===== config.mk =====
export PLATFORM = asap7
export DESIGN_NAME = mod_99_8a_verify
export DESIGN_NICKNAME = d
export VERILOG_FILES = /design/src/rtl/mod_99_mm_pkg.sv /design/src/rtl/mod_99_verify_timer.sv /design/src/rtl/mod_99_8a_verify.sv
export SDC_FILE = /design/constraint.sdc
export NUM_CORES = 1
export LEC_CHECK = 0
export BUFFER_PORTS_ARGS = -buffer_cell BUFx2_ASAP7_75t_R
export CAP_MARGIN = 20
export CORE_MARGIN = 0.75
export CORE_UTILIZATION = 60
export CORNER = WC
export DETAILED_ROUTE_END_ITERATION = 8
export PLACE_DENSITY = 0.84
export SYNTH_ARGS = -nofsm -noshare
export SYNTH_HDL_FRONTEND = slang
export SYNTH_HIERARCHICAL = 1
export SYNTH_MINIMUM_KEEP_SIZE = 0
export SYNTH_SLANG_ARGS = --single-unit
export TNS_END_PERCENT = 30

===== constraint.sdc =====
# times in ps, capacitances in fF
create_clock -name clk -period 756 [get_ports clk]
set_clock_uncertainty 20 [all_clocks]
set_input_delay 37.8 -clock clk [delete_from_list [all_inputs] [get_ports clk]]
set_output_delay 37.8 -clock clk [all_outputs]
set_load 5 [all_outputs]

===== src/rtl/mod_99_mm_pkg.sv =====
// Shared encodings for the MAC Merge verify machine: FSM states, verify_status codes
// and the default attempt limit.
package mod_99_mm_pkg;

   localparam logic TRUE  = 1'b1;
   localparam logic FALSE = 1'b0;

   localparam int DEFAULT_VERIFY_LIMIT = 3;

   localparam logic [2:0] ST_INIT     = 3'd0;
   localparam logic [2:0] ST_IDLE     = 3'd1;
   localparam logic [2:0] ST_SEND     = 3'd2;
   localparam logic [2:0] ST_WAIT     = 3'd3;
   localparam logic [2:0] ST_VERIFIED = 3'd4;
   localparam logic [2:0] ST_FAIL     = 3'd5;

   localparam logic [2:0] VS_DISABLED   = 3'd0;
   localparam logic [2:0] VS_INITIAL    = 3'd1;
   localparam logic [2:0] VS_VERIFYING  = 3'd2;
   localparam logic [2:0] VS_SUCCEEDED  = 3'd3;
   localparam logic [2:0] VS_FAILED     = 3'd4;

   // Status implied by the FSM state alone; the DISABLED case is decided by the caller.
   function automatic logic [2:0] status_of(input logic [2:0] st);
      case (st)
         ST_SEND, ST_WAIT: status_of = VS_VERIFYING;
         ST_VERIFIED:      status_of = VS_SUCCEEDED;
         ST_FAIL:          status_of = VS_FAILED;
         default:          status_of = VS_INITIAL;
      endcase
   endfunction

endpackage


===== src/rtl/mod_99_verify_timer.sv =====
// verify_time timer: a TICKS_PER_MS prescaler feeding a millisecond down-counter.
// start (re)loads both counters; done pulses for one cycle when the last ms expires.
module mod_99_verify_timer
   import mod_99_mm_pkg::*;
#(
   parameter int TICKS_PER_MS = 125000
) (
   input  logic       clk,
   input  logic       rst_n,
   input  logic       start,
   input  logic [6:0] verify_time,
   output logic       done
);

   localparam int            PW       = (TICKS_PER_MS > 1) ? $clog2(TICKS_PER_MS) : 1;
   localparam logic [PW-1:0] PRE_LOAD = PW'(TICKS_PER_MS - 1);

   logic [PW-1:0] pre_cnt;
   logic [7:0]    ms_cnt;
   logic          running;

   always_ff @(posedge clk or negedge rst_n) begin
      if (!rst_n) begin
         pre_cnt <= '0;
         ms_cnt  <= '0;
         running <= FALSE;
         done    <= FALSE;
      end else begin
         done <= FALSE;
         if (start) begin
            // verify_time of 0 encodes the 128 ms maximum
            pre_cnt <= PRE_LOAD;
            ms_cnt  <= (verify_time == 7'd0) ? 8'd128 : {1'b0, verify_time};
            running <= TRUE;
         end else if (running) begin
            if (pre_cnt == '0) begin
               pre_cnt <= PRE_LOAD;
               ms_cnt  <= ms_cnt - 8'd1;
               if (ms_cnt == 8'd1) begin
                  done    <= TRUE;
                  running <= FALSE;
               end
            end else begin
               pre_cnt <= pre_cnt - PW'(1);
            end
         end
      end
   end

endmodule


===== src/rtl/mod_99_8a_verify.sv =====
// MAC Merge verify initiator: sends verify mPackets, waits for a respond, reports verified/failed.
// Define VERIFY_STATS_EN to add saturating verify_tx_cnt / respond_rx_cnt statistics outputs.
module mod_99_8a_verify
   import mod_99_mm_pkg::*;
#(
   parameter int TICKS_PER_MS = 125000,
   parameter int VERIFY_LIMIT = DEFAULT_VERIFY_LIMIT,
   parameter int CNT_W        = 16
) (
   input  logic             clk,
   input  logic             rst_n,
   input  logic             reset_begin,
   input  logic             p_enable,
   input  logic             disable_verify,
   input  logic             link_fail,
   input  logic [6:0]       verify_time,
   input  logic             rcv_r,
   input  logic             send_v_done,
   output logic             send_v,
   output logic             verified,
   output logic             verify_fail,
   output logic             preempt_active,
   output logic [2:0]       verify_status,
   output logic [2:0]       verify_state
`ifdef VERIFY_STATS_EN
   ,
   output logic [CNT_W-1:0] verify_tx_cnt,
   output logic [CNT_W-1:0] respond_rx_cnt
`endif
);

   if (CNT_W < 1 || VERIFY_LIMIT < 1 || VERIFY_LIMIT > 7) begin : g_param_chk
      $error("mod_99_8a_verify: CNT_W must be >= 1 and VERIFY_LIMIT within 1..7");
   end

   localparam logic [2:0] LIMIT = 3'(VERIFY_LIMIT);

   logic [2:0] state_q, state_d;
   logic [2:0] verify_cnt;
   logic       override;
   logic       timer_start, timer_done;

   assign override = reset_begin | link_fail | ~p_enable | disable_verify;

   always_comb begin
      state_d = state_q;
      if (override) begin
         state_d = ST_INIT;
      end else begin
         case (state_q)
            ST_INIT: state_d = ST_IDLE;
            ST_IDLE: if (timer_done) state_d = ST_SEND;
            ST_SEND: if (send_v_done) state_d = ST_WAIT;
            ST_WAIT: begin
               // a respond arriving on the timeout cycle still counts
               if (rcv_r)
                  state_d = ST_VERIFIED;
               else if (timer_done)
                  state_d = (verify_cnt < LIMIT) ? ST_SEND : ST_FAIL;
            end
            ST_VERIFIED, ST_FAIL: state_d = state_q;
            default: state_d = ST_INIT;
         endcase
      end
   end

   assign timer_start = (state_d != state_q) && (state_d == ST_IDLE || state_d == ST_WAIT);

   mod_99_verify_timer #(
      .TICKS_PER_MS (TICKS_PER_MS)
   ) u_timer (
      .clk         (clk),
      .rst_n       (rst_n),
      .start       (timer_start),
      .verify_time (verify_time),
      .done        (timer_done)
   );

   // Outputs are registered from the next state so they track verify_state exactly.
   always_ff @(posedge clk or negedge rst_n) begin
      if (!rst_n) begin
         state_q        <= ST_INIT;
         verify_cnt     <= '0;
         send_v         <= FALSE;
         verified       <= FALSE;
         verify_fail    <= FALSE;
         preempt_active <= FALSE;
         verify_status  <= VS_DISABLED;
      end else begin
         state_q <= state_d;
         if (state_d == ST_INIT)
            verify_cnt <= '0;
         else if (state_d == ST_SEND && state_q != ST_SEND)
            verify_cnt <= verify_cnt + 3'd1;
         send_v         <= (state_d == ST_SEND);
         verified       <= (state_d == ST_VERIFIED);
         verify_fail    <= (state_d == ST_FAIL);
         preempt_active <= p_enable & ((state_d == ST_VERIFIED) | disable_verify) & ~link_fail;
         verify_status  <= (~p_enable | disable_verify) ? VS_DISABLED : status_of(state_d);
      end
   end

   assign verify_state = state_q;

`ifdef VERIFY_STATS_EN
   logic tx_accept, rx_accept;

   assign tx_accept = (state_q == ST_SEND) && (state_d == ST_WAIT);
   assign rx_accept = (state_q == ST_WAIT) && (state_d == ST_VERIFIED);

   always_ff @(posedge clk or negedge rst_n) begin
      if (!rst_n) begin
         verify_tx_cnt  <= '0;
         respond_rx_cnt <= '0;
      end else begin
         if (tx_accept && verify_tx_cnt != '1)
            verify_tx_cnt <= verify_tx_cnt + CNT_W'(1);
         if (rx_accept && respond_rx_cnt != '1)
            respond_rx_cnt <= respond_rx_cnt + CNT_W'(1);
      end
   end
`endif

endmodule


* After elaboration in Yosys (flattened, before gate mapping)
Cells that the tools add are included.
** Word-level totals
- Register bits :: 40
- Input bits :: 15
- Output and inout port bits :: 10
- Word-level logic and storage cells :: 76
** Operators by class
- Add/subtract/negate cells :: 3
- Magnitude comparators :: 1
- Equality and inequality tests :: 13
- Multiplexer cells :: 26
- Bitwise logic cells :: 9
- Reduce and logical (&&, ||, !) cells :: 13
** Operator list (number)
- two-way mux 17 bit :: 3
- two-way mux 8 bit :: 4
- two-way mux 3 bit :: 9
- zero test 17 bit :: 1
- subtractor 17 x 1 -> 17 bit, second input constant :: 1
- case mux 3 bit (5 select lines) :: 1
- == test 3 x 2 -> 1 bit, second input constant :: 4
- == test 3 bit, second input constant :: 4
- case mux 3 bit (3 select lines) :: 1
- == test 8 x 1 -> 1 bit, second input constant :: 1
- two-way mux 1 bit :: 8
- subtractor 8 x 1 -> 8 bit, second input constant :: 1
- zero test 7 bit :: 1
- == test 3 x 1 -> 1 bit, second input constant :: 2
- zero test 3 bit :: 2
- nonzero test 2 bit :: 3
- OR 1 bit :: 5
- OR reduction 2 bit :: 2
- adder 3 x 1 -> 3 bit, second input constant :: 1
- less-than comparator 3 x 2 -> 1 bit, second input constant :: 1
- != test 3 x 2 -> 1 bit, second input constant :: 1
- != test 3 bit :: 1
- AND 1 bit :: 2
- logical AND 1 bit :: 2
- 3 further kinds :: 4

* Longest topological paths before layout
Gate-level depths: netlist of run 1.
- Word-level depth :: 11
- Depth in mapped cells :: 12
- Gate-level depth less buffers :: 10

* Hierarchy
The synthesis of run 1 kept the hierarchy.
** Modules (own cells, without submodules)
- mod_99_verify_timer :: instances 1, cells an instance 152, area each 24.684 um2
- mod_99_8a_verify :: instances 1, cells an instance 90, area each 11.751 um2

* Worst setup path before layout of run 1
No wires, ideal clock.
- Kind :: register to register
- From :: reg state_q[2], in the netlist verify_state[2]
- To :: reg u_timer.ms_cnt[7]
- Arrival :: 526.0 ps
- Required time :: 696.5 ps
- Slack :: 170.5 ps
- Stages on the path, launching flop included :: 10
- Buffers on the path :: 2
- Period minus slack after synthesis :: 585.5 ps
- Cells stage by stage :: DFFASRHQNx1 -> OR2x4 -> AND5x2 -> BUFx5 -> AND3x1 -> BUFx6f -> INVx1 -> OR4x2 -> AND5x2 -> AOI211x1
** Between the ends
- Longest elaborated chain between the ends :: 9
** Ends and longest elaborated chain
- start, declared :: RTL line mod_99_8a_verify.sv:38 : logic [2:0] state_q, state_d;
- start signal, assigned :: RTL line mod_99_8a_verify.sv:90 : state_q <= state_d;
- == test 3 bit / two-way mux 3 bit (equally long branches) :: RTL line mod_99_8a_verify.sv:50, mod_99_8a_verify.sv:58
- OR reduction 2 bit / two-way mux 3 bit (equally long branches) :: RTL line mod_99_8a_verify.sv:50, mod_99_8a_verify.sv:56
- case mux 3 bit (5 select lines) :: RTL line mod_99_8a_verify.sv:50 : case (state_q)
- two-way mux 3 bit :: RTL line mod_99_8a_verify.sv:47 : if (override) begin
- == test 3 x 1 -> 1 bit / == test 3 x 2 -> 1 bit (equally long branches) :: RTL line mod_99_8a_verify.sv:67 : assign timer_start = (state_d != state_q) && (state_d == ST_IDLE || state_d == ST_WAIT);
- logical OR 1 bit :: RTL line mod_99_8a_verify.sv:67
- logical AND 1 bit * :: RTL line mod_99_8a_verify.sv:67
- named net timer_start :: RTL line mod_99_8a_verify.sv:41 : logic timer_start, timer_done;
- nonzero test 2 bit (no line)
- AND reduction 2 bit (no line)
- end signal, assigned :: RTL line mod_99_verify_timer.sv:33 : ms_cnt <= (verify_time == 7'd0) ? 8'd128 : {1'b0, verify_time};
- end signal, assigned :: RTL line mod_99_verify_timer.sv:38 : ms_cnt <= ms_cnt - 8'd1;
- end, declared :: RTL line mod_99_verify_timer.sv:19 : logic [7:0] ms_cnt;
Mark *: on every way through the listed nets, which the timed path passes. The rest lies on a longest branch.
A chain may end at the register's enable or synchronous reset.

* Worst setup path in the final report of run 1
- From :: reg verify_cnt[0]
- To :: reg u_timer.ms_cnt[4]
** Between the ends
- Longest elaborated chain between the ends :: 11
** Ends and longest elaborated chain
- start, declared :: RTL line mod_99_8a_verify.sv:39 : logic [2:0] verify_cnt;
- start signal, assigned :: RTL line mod_99_8a_verify.sv:94 : verify_cnt <= verify_cnt + 3'd1;
- less-than comparator 3 x 2 -> 1 bit * :: RTL line mod_99_8a_verify.sv:59 : state_d = (verify_cnt < LIMIT) ? ST_SEND : ST_FAIL;
- two-way mux 3 bit * :: RTL line mod_99_8a_verify.sv:59
- two-way mux 3 bit * :: RTL line mod_99_8a_verify.sv:58 : else if (timer_done)
- two-way mux 3 bit * :: RTL line mod_99_8a_verify.sv:56 : if (rcv_r)
- case mux 3 bit (5 select lines) * :: RTL line mod_99_8a_verify.sv:50
- two-way mux 3 bit * :: RTL line mod_99_8a_verify.sv:47
- == test 3 x 1 -> 1 bit / == test 3 x 2 -> 1 bit (equally long branches) :: RTL line mod_99_8a_verify.sv:67
- logical OR 1 bit :: RTL line mod_99_8a_verify.sv:67
- logical AND 1 bit * :: RTL line mod_99_8a_verify.sv:67
- named net timer_start :: RTL line mod_99_8a_verify.sv:41
- nonzero test 2 bit (no line)
- AND reduction 2 bit (no line)
Marked as above.

==> reports/qor.yml, run 1 <==
wl_per_cell_um: 1.70
ios: 25
syn_to_final_growth_pct: 15.9
setup.worst_path.start_class: "flop"
netlist_area_sq_um: 36.4
worst_slew_pin_slew_ps: 252
ctsResizeCount: 0
placed_cells: 349
grt_max_degree: 40
wl_m2_um: 206
synth_ff_type: "DFFASRHQNx1"
power_density_nw_per_um2: 2950
grt_usage_pct: 9.65
critPathSlowestCell: "DFFASRHQNx1"
cts_htree_levels: 2
place_hpwl_um: 482
ys_ff_latch: 39
yosysTopAreaCell: "DFFASRHQNx1"
cp_data_required_time_ps: 788
crit_path_frequent_cell: "OA211x2"
dr_wl_m3_um: 340
chipWidth_um: 9.29
cts_root_buf: "BUFx2"
grt_pass1_wl_um: 1090
grt_pass1_vias: 2414
cp.arrival_ps: 703
start_util_pct: 62.0
final-hold-violation-count: 0
num-fill-cells: 294
vias_per_cell: 6.79
rsz0062_at_grt: "false"
syn_inst: 242
core_sq_um: 58.8
crit_type: "reg2reg"
num_vias: 2527
p_leak_uw: 0.421
tritoncts: "done"
yosysWarnings: 33
m4_length_um: 63
clockBufferDepth: 2
die_y_um: 9.29
rows: 28
endpoint_kind: "flop"
status: "finished, final reports clean"
firstDrtPassIters: 4
synthArstFlopShare_pct: 100
place.gp.congestion: 0.567
synth.distinct_cells: 42
crit_buf_inv: 2
drt-total-wl_um: 632
final_cell_mix: "BUFx2 (47), DFFASRHQNx1 (39), TIEHIx1 (39)"
diodes: 0
maxCapViolCount: 0
nets: 330
drive_above_1_share_pct: 38.3
max-vdd-ir-drop_v: 0.000936
slowest_delay_ps: 132
dieArea_sq_um: 86.3
whs_ps: 3.83
clkSlewWorstSetupHoldPaths_ps: 53
synth_seq_area_share_pct: 40.6
period_minus_slack_ps: 672
final_cells: 372
relSlewSlack_pct: 21.3
cp_top_family: "simple AND/OR/NAND/NOR gates"
clock_latency_ps: 79
min_path_type: "in2async"
syn_area_per_cell_sq_um: 0.151
numClockSinks: 39
portBuffers: 24
cts_buffers: 5
setup_viol: 0
period_share_pct: 88.8
fmax_mhz: 1490
overflow: 0
drc_errors: 0
drv_slew: 0
tns_ps: 0
cp_max_fo: 10
mostFrequentLayoutCell: "BUFx2"
drt_iter0_markers: 52
cp_cell_sequence: "OA211x2 -> OR4x2 -> OAI21x1 -> AND3x1 -> INVx1 -> BUFx2 -> NAND2x1 -> AO21x1 -> OA211x2"
ant_nets: 0
power_uw: 125
yosysTopAreaCellShare_pct: 40.6
topRoutingLayerUsed: "M5"
ys_top_cells_by_area: "DFFASRHQNx1 (41%), AO31x2 (4.5%), AND2x2 (4.3%)"
-- final timing paths --
path | from | to | slack (ps) | depth (start not counted)
max | verify_cnt[0] | u_timer/ms_cnt[4] | 84 | 9
min | rst_n | u_timer/ms_cnt[3] | 4 | 2
max reg2reg | verify_cnt[0] | u_timer/ms_cnt[4] | 84 | 9
min reg2reg | u_timer/running | u_timer/running | 73 | 1
max in group asynchronous | rst_n | send_v | 654 | 2
min in group clk | link_fail | preempt_active | 5 | 4
-- through the flow --
step | setup WS, ps | util (%) | cell area [sq um]
final | 84.4 | 71.8 | 42.2
after global routing | 60.9 | 71.8 | 42.2
after CTS | 89.9 | 71.7 | 42.2
after detailed placement | 97.1 | 68.6 | 40.3
after global placement | 109 | 68.6 | 40.3
after floorplan | 171 | - | 38.1
-- sequential cells by signal (all words and copies together) (netlist names), 2 cells and up --
register	count
u_timer/ms_cnt	8
verify_state	3
u_timer/pre_cnt	17
verify_status	2
verify_cnt	3
-- Yosys cell counts, types with 7 or more instances --
cell         number
DFFASRHQNx1      39
AND3x1           13
AOI21x1           9
INVx1            28
AO31x2            7
AO21x1           12
AND2x2           18
NAND3x1           7
NAND2x1          14
-- timing repair --
item,in CTS,in global routing
endpoints found under the hold margin,48,1
setup buffers,0,0
hold buffers,14,1
-- report_power, final --
group	internal (uW)	switching, uW	leakage, uW
registers	47.9	10.2	0.0867
logic	20.9	16.4	0.321
clock network	13.6	15.1	0.0133
total	82.4	41.7	0.421
-- per-layer routing --
metal / GRT usage (%) / vias up
M1: - / 959
M2: 20.0 / 1361
M5: 3.34 / 0
M3: 20.9 / 182
M4: 2.63 / 25
M7: 0 / -
M6: 0 / 0
-- cell families after synthesis --
family	share of synthesized area, %
buffers and inverters	7.40
XOR/XNOR	3.12
flip-flops	40.6
other	0.240
AO/OA/AOI/OAI	18.4
AND/OR/NAND/NOR	30.2
-- final cells by class --
type                       instances  area, sq um  area share, %
clock inverter                     1       0.0729          0.173
tap                               56         1.63           3.87
tie                               39         1.71           4.04
inverter                          30         1.36           3.21
timing repair buffer              42         3.06           7.25
multi-input combinational        158         18.9           44.7
sequential                        39         14.8           35.0
clock buffer                       7        0.744           1.76
(Power assumes the default switching activity.)
==> run 2: changes to the inputs <==
clock period = 772 ps   (was 756 ps; I/O delays follow)
==> run 2 against run 1 <==
Sequential power fell by 2%. Critical path depth fell by 1. Fmax rose by 4.7%. First-iteration DRC count fell by 15%. Critical path type unchanged. Total power fell by 7.0%. Cell count fell by 0.54%. Die area did not move.
==> reports/qor.yml, run 2 (synthesized netlist as in run 1, its figures left out) <==
p_sw_uw: 40.9  # -1.9%
cts_htree_levels: 2  # unchanged
largest_reg_flops: 17  # unchanged
max-vdd-ir-drop_v: 0.00109  # +17%
final_cell_mix: "BUFx2 (46), DFFASRHQNx1 (39), TIEHIx1 (39)"
grt_pass1_wl_um: 1050  # -3.4%
endpoint_kind: "flop"
grt_usage_pct: 9.21  # -0.44 points
overflow: 0  # unchanged
m4_length_um: 50  # -21%
wl_m2_um: 219  # +6.3%
grt_max_degree: 40  # unchanged
rsz0062_at_grt: "false"
min_path_type: "in2async"
dr_wl_m3_um: 330  # -2.9%
portBuffers: 24  # unchanged
drc_errors: 0  # unchanged
place.gp.congestion: 0.571  # +0.79%
cp_top_family: "simple AND/OR/NAND/NOR gates"
wl_per_cell_um: 1.65  # -2.8%
slowest_delay_ps: 159  # +27 ps
postCtsSetupBuffers: 0  # unchanged
pwr-share-clk_pct: 19.1  # -3.9 points
vias_per_cell: 6.89  # +1.4%
die_y_um: 9.29  # unchanged
start_util_pct: 62.0  # unchanged
fmax_mhz: 1560  # +4.7%
status: "finished, final reports clean"
cp_data_required_time_ps: 796  # +8 ps
ctsResizeCount: 0  # unchanged
biggestRegsByFlops: "u_timer/pre_cnt (17), u_timer/ms_cnt (8)"
mostFrequentLayoutCell: "BUFx2"
power_frac_seq_pct: 49.4  # +2.7 points
drt-total-wl_um: 611  # -3.3%
clkSlewWorstSetupHoldPaths_ps: 55  # +2 ps
ios: 25  # unchanged
place_hpwl_um: 445  # -7.6%
cp_cell_sequence: "OR2x2 -> OR4x2 -> OAI21x1 -> AND3x1 -> BUFx2 -> OA211x2 -> XOR2x2 -> NAND2x1"
cp_max_fo: 17  # +7
final_cells: 370  # -0.54%
cts_buffers: 5  # unchanged
period_share_pct: 83.1  # -5.7 points
clockBufferDepth: 2  # unchanged
swShare_pct: 35.3  # +1.9 points
power_density_nw_per_um2: 2770  # -6.2%
setup_viol: 0  # unchanged
maxCapViolCount: 0  # unchanged
rows: 28  # unchanged
syn_to_final_growth_pct: 14.8
crit_type: "reg2reg"
p_comb_share_pct: 31.5  # +1.3 points
chipWidth_um: 9.29  # unchanged
crit_buf_inv: 1  # -1
drv_slew: 0  # unchanged
clock_latency_ps: 80  # about the same
largest-register: "u_timer/pre_cnt"
drt_iter0_markers: 44  # -15%
tns_ps: 0  # unchanged
diodes: 0  # unchanged
setup.worst_path.start_class: "flop"
core_sq_um: 58.8  # unchanged
relSlewSlack_pct: 21.2  # -0.11 points
power_uw: 116  # -7.0%
firstDrtPassIters: 4  # unchanged
grt_pass1_vias: 2405  # -0.37%
nets: 328  # -0.61%
cts_root_buf: "BUFx2"
num_vias: 2549  # +0.87%
numClockSinks: 39  # unchanged
tritoncts: "done"
finish.utilization_pct: 71.2  # -0.64 points
p_leak_uw: 0.413  # -1.9%
final-hold-violation-count: 0  # unchanged
ant_nets: 0  # unchanged
placed_cells: 348  # -0.29%
critPathSlowestCell: "DFFASRHQNx1"
dieArea_sq_um: 86.3  # unchanged
worst_slew_pin_slew_ps: 252  # +0.362 ps
cp.arrival_ps: 665  # -38 ps
p_int_uw: 74.4  # -9.7%
period_minus_slack_ps: 642  # -30.0 ps
drive_above_1_share_pct: 37.9  # -0.39 points
-- run 2: repair_timing --
| action | CTS | global route |
|---|---|---|
| hold buffers | 10 | 4 |
| endpoints found under the setup margin | 0 | 0 |
| hold endpoints to repair | 47 | 4 |
-- run 2: power groups by stage --
stage                     sequential (uW)  clock, uW  combinational, uW
after CTS                            57.1       22.4               36.0
after floorplan                      56.7          0               32.1
final                                57.2       22.1               36.5
after global placement               58.1          0               34.8
after global routing                 58.1       23.9               38.1
after detailed placement             58.2          0               35.4
-- run 2: path summary, 6_finish.rpt --
kind                                        to  depth (start not counted)                 from  slack (ps)
max reg2reg                 u_timer/pre_cnt[6]                          8      verify_state[0]         130
max                         u_timer/pre_cnt[6]                          8      verify_state[0]         130
max in group asynchronous      verify_state[2]                          2                rst_n         668
min reg2reg                u_timer/pre_cnt[15]                          1  u_timer/pre_cnt[15]          71
min                          u_timer/ms_cnt[3]                          2                rst_n           4
min in group clk                preempt_active                          4            link_fail           8
-- run 2: layout make-up --
class | instances | area [sq um]
multi-input cells | 158 | 18.9
fillers | 285 | 16.9
flip-flops and latches | 39 | 14.8
repair buffers | 40 | 2.92
tie cells | 39 | 1.71
well taps | 56 | 1.63
inverters | 30 | 1.36
clock buffers | 6 | 0.437
clock inverters | 2 | 0.146
-- run 2: per-stage QoR --
stage               setup slack, ps  instance area, sq um  hold slack [ps]
CTS                             133                  41.6            0.751
global placement                151                  40.2             69.8
detailed placement              145                  40.2             71.4
floorplan                       187                  38.1            -9.65
global route                    113                  41.8             2.24
finish                          130                  41.8             4.07
-- run 2: layer usage --
metal / track usage (%) / up-vias / share of wire, %
M1: - / 955 / -
M2: 19.9 / 1424 / 36
M3: 20.2 / 152 / 54
M4: 2.49 / 18 / 8.2
M5: 1.87 / 0 / 1.6
M6: 0 / 0 / 0
M7: 0 / - / 0
==> run 3: changes to the inputs <==
ABC_AREA = 1   (was unset)
CORE_UTILIZATION = 54   (was 60)
PLACE_DENSITY = 0.8   (was 0.84)
clock period = 530 ps   (was 772 ps; I/O delays follow)
==> run 3 against run 2 <==
The flow now finishes with violations (setup timing). Global-route usage is 0.12 points higher. Routed wire length is 13% higher. Fmax increased by 18%. Sequential power up 74%. Sequential cell count unchanged. Critical path type unchanged. Largest cell class unchanged.
==> reports/qor.yml, run 3 <==
cts_htree_levels: 2  # unchanged
final_area_sq_um: 48.8  # +17%
endpoint_kind: "flop"
reg2reg_from: "verify_state[0]"
chipWidth_um: 9.98  # +7.4%
syn_inst: 286  # +18%
crit_path_frequent_cell: "NOR2x1"
p_leak_uw: 0.530  # +28%
biggestRegsByFlops: "u_timer/pre_cnt (17), u_timer/ms_cnt (8)"
fmax_mhz: 1830  # +18%
num_vias: 2815  # +10%
grt_usage_pct: 9.32  # +0.12 points
grt_pass1_vias: 2771  # +15%
cts_buffers: 5  # unchanged
drive_above_1_share_pct: 35.5  # -2.4 points
core_sq_um: 70.5  # +20%
place_area_sq_um: 45.8  # +14%
fin_ws_ps: -15.6  # -146 ps
dp_slack_ps: -25.6  # -170 ps
synthArstFlopShare_pct: 100  # unchanged
mostFrequentLayoutCell: "BUFx2"
wl_m2_um: 246  # +12%
min_to: "u_timer/ms_cnt[3]"
portBuffers: 24  # unchanged
cts_root_buf: "BUFx2"
place_hpwl_um: 531  # +19%
post-synth-top-count-cell: "DFFASRHQNx1"
maxCapViolCount: 0  # unchanged
tns_ps: -104  # -104 ps
timing.rr.end: "u_timer/pre_cnt[4]"
wl_per_cell_um: 1.48  # -11%
final_cell_mix: "BUFx2 (81), DFFASRHQNx1 (39), TIEHIx1 (39)"
placed_cells: 430  # +24%
overflow: 0  # unchanged
crit_type: "reg2reg"
drt-total-wl_um: 691  # +13%
violations: "setup timing"
yosysTopAreaCell: "DFFASRHQNx1"
reg2reg_depth: 13  # +5
drt_iter0_markers: 28  # -36%
vias_per_cell: 6.01  # -13%
synth_seq_area_share_pct: 38.1  # -2.5 points
max-vdd-ir-drop_v: 0.00157  # +44%
syn_to_final_growth_pct: 25.7
startpoint: "verify_state[0]"
reg2reg_slack_ps: -16  # -146 ps
crit_buf_inv: 3  # +2
critPathSlowestCell: "DFFASRHQNx1"
yosysWarnings: 33  # unchanged
place.gp.congestion: 0.566  # -0.88%
synth_ff_type: "DFFASRHQNx1"
synth.distinct_cells: 35  # -17%
firstDrtPassIters: 2  # -2
grt_pass1_wl_um: 1200  # +14%
syn_area_per_cell_sq_um: 0.136  # -9.9%
tritoncts: "done"
clockBufferDepth: 2  # unchanged
relSlewSlack_pct: 43.0  # +22 points
diodes: 0  # unchanged
yosysTopAreaCellShare_pct: 38.1  # -2.5 points
power_density_nw_per_um2: 5010  # +81%
min_path_type: "in2reg"
cp_top_family: "simple AND/OR/NAND/NOR gates"
ios: 25  # unchanged
final-hold-violation-count: 0  # unchanged
ys_ff_latch: 39  # unchanged
drv_slew: 0  # unchanged
slowest_delay_ps: 132  # -27 ps
worst_slew_pin_slew_ps: 183  # -69.5 ps
period_minus_slack_ps: 546  # -96.0 ps
dieArea_sq_um: 99.5  # +15%
netlist_area_sq_um: 38.8  # +6.5%
cp_cell_sequence: "BUFx3 -> NOR2x1 -> AOI21x1 -> NOR2x1 -> NOR2x2 -> NOR2x1 -> AND2x4 -> INVx6 -> NAND2x2 -> INVx2 -> OR3x1 -> XOR2x2 -> NOR2x1"
ant_nets: 0  # unchanged
num-fill-cells: 355  # +25%
drc_errors: 0  # unchanged
status: "finished, violations left"
cp_max_fo: 5  # -12
grt_max_degree: 28  # -30%
die_y_um: 9.98  # +7.4%
clkSlewWorstSetupHoldPaths_ps: 52  # -3 ps
ys_top_cells_by_area: "DFFASRHQNx1 (38%), OAI21x1 (9.0%), NAND2x1 (7.0%)"
final_cells: 468  # +26%
largest_reg_flops: 17  # unchanged
power_uw: 244  # +110%
m4_length_um: 53  # +6.0%
clock_latency_ps: 80  # about the same
period_share_pct: 103  # +20 points
setup.worst_path.start_class: "flop"
numClockSinks: 39  # unchanged
ff_latch_area_sq_um: 14.8  # unchanged
start_util_pct: 55.0  # -6.9 points
worstHoldPathCells: 5
min_from: "verify_time[3]"
dr_wl_m3_um: 377  # +14%
setup_viol: 18  # +18
rsz0062_at_grt: "true"
largest-register: "u_timer/pre_cnt"
multi_input_area_sq_um: 21.1  # +12%
cp_data_required_time_ps: 563  # -233 ps
rows: 31  # +11%
nets: 420  # +28%
synth_common_cells: "DFFASRHQNx1 (39), INVx1 (37), NAND2x1 (31)"
cp.arrival_ps: 579  # -87 ps
run 3: cell types whose count changed in the layout (fill, tap and decap cells not counted), moves of 9 or more:
cell | before | now
NAND2x2 | 0 | 9
OAI21x1 | 6 | 30
BUFx2 | 46 | 81
AND2x2 | 18 | 7
NAND2x1 | 14 | 30
AOI21x1 | 9 | 21
NOR2x1 | 6 | 28
run 3: metrics by stage:
stage / util, % / hold WS [ps]
final: 69.2 / 2.08
after global routing: 69.2 / 0.884
after CTS: 68.9 / 0.758
after detailed placement: 65.0 / 47.4
after global placement: 65.0 / 47.2
after floorplan: - / -21.7
run 3: per-layer routing:
layer  GRT usage, %  share of wire [%]
M2             19.9                 36
M4             2.34                7.7
M6                0                  0
M7                0                  0
M5             1.93                2.0
M3             20.8                 55
run 3: power breakdown:
part           internal (uW)  total [uW]  switching [uW]  leakage, uW
logic                   53.6         113            58.4        0.436
registers               76.7        99.3            22.5       0.0867
clock network           10.3        32.5            22.2      0.00778
run 3: cell families (layout without fill, tap and decap cells):
kind of cell              after synthesis  after routing  share of synthesized area [%]
buffers and inverters                  54            137                           8.38
DFF                                    39             39                           38.1
AOI/OAI and AO/OA                      72             72                           20.8
and+or+nand+nor                       114            114                           30.4
other                                   2             39                          0.225
xor gates and xnor gates                5              5                           2.07
run 3: layout make-up:
type                       count  area share [%]
tie                           39            3.50
sequential                    39            30.3
tap                           62            3.70
inverter                      43            4.39
clock inverter                 2           0.299
clock buffer                   6           0.896
multi-input combinational    191            43.1
timing repair buffer          86            13.8
run 3: worst min-delay path, stage by stage:
cell and delay [ps]:
BUFx2 23, BUFx2 29, NAND2x1 14, OA21x2 26
OAI21x1 13
run 3: worst max-delay path by stage:
stage                                      to  slack (ps)  cells after the start
final                      u_timer/pre_cnt[4]         -16                     13
after global placement    u_timer/pre_cnt[12]         -13                     12
after floorplan            u_timer/pre_cnt[4]         -84                     14
after CTS                  u_timer/pre_cnt[4]         -16                     13
after global routing       u_timer/pre_cnt[4]         -39                     13
after detailed placement  u_timer/pre_cnt[12]         -26                     12
run 3: repair_timing:
item / in CTS / in global routing
endpoints found under the setup margin: 25 / 26
setup buffers: 2 / 0
endpoints found under the hold margin: 38 / 2
pin swaps: 5 / 1
hold buffers: 26 / 2
gates resized for setup: 6 / 1
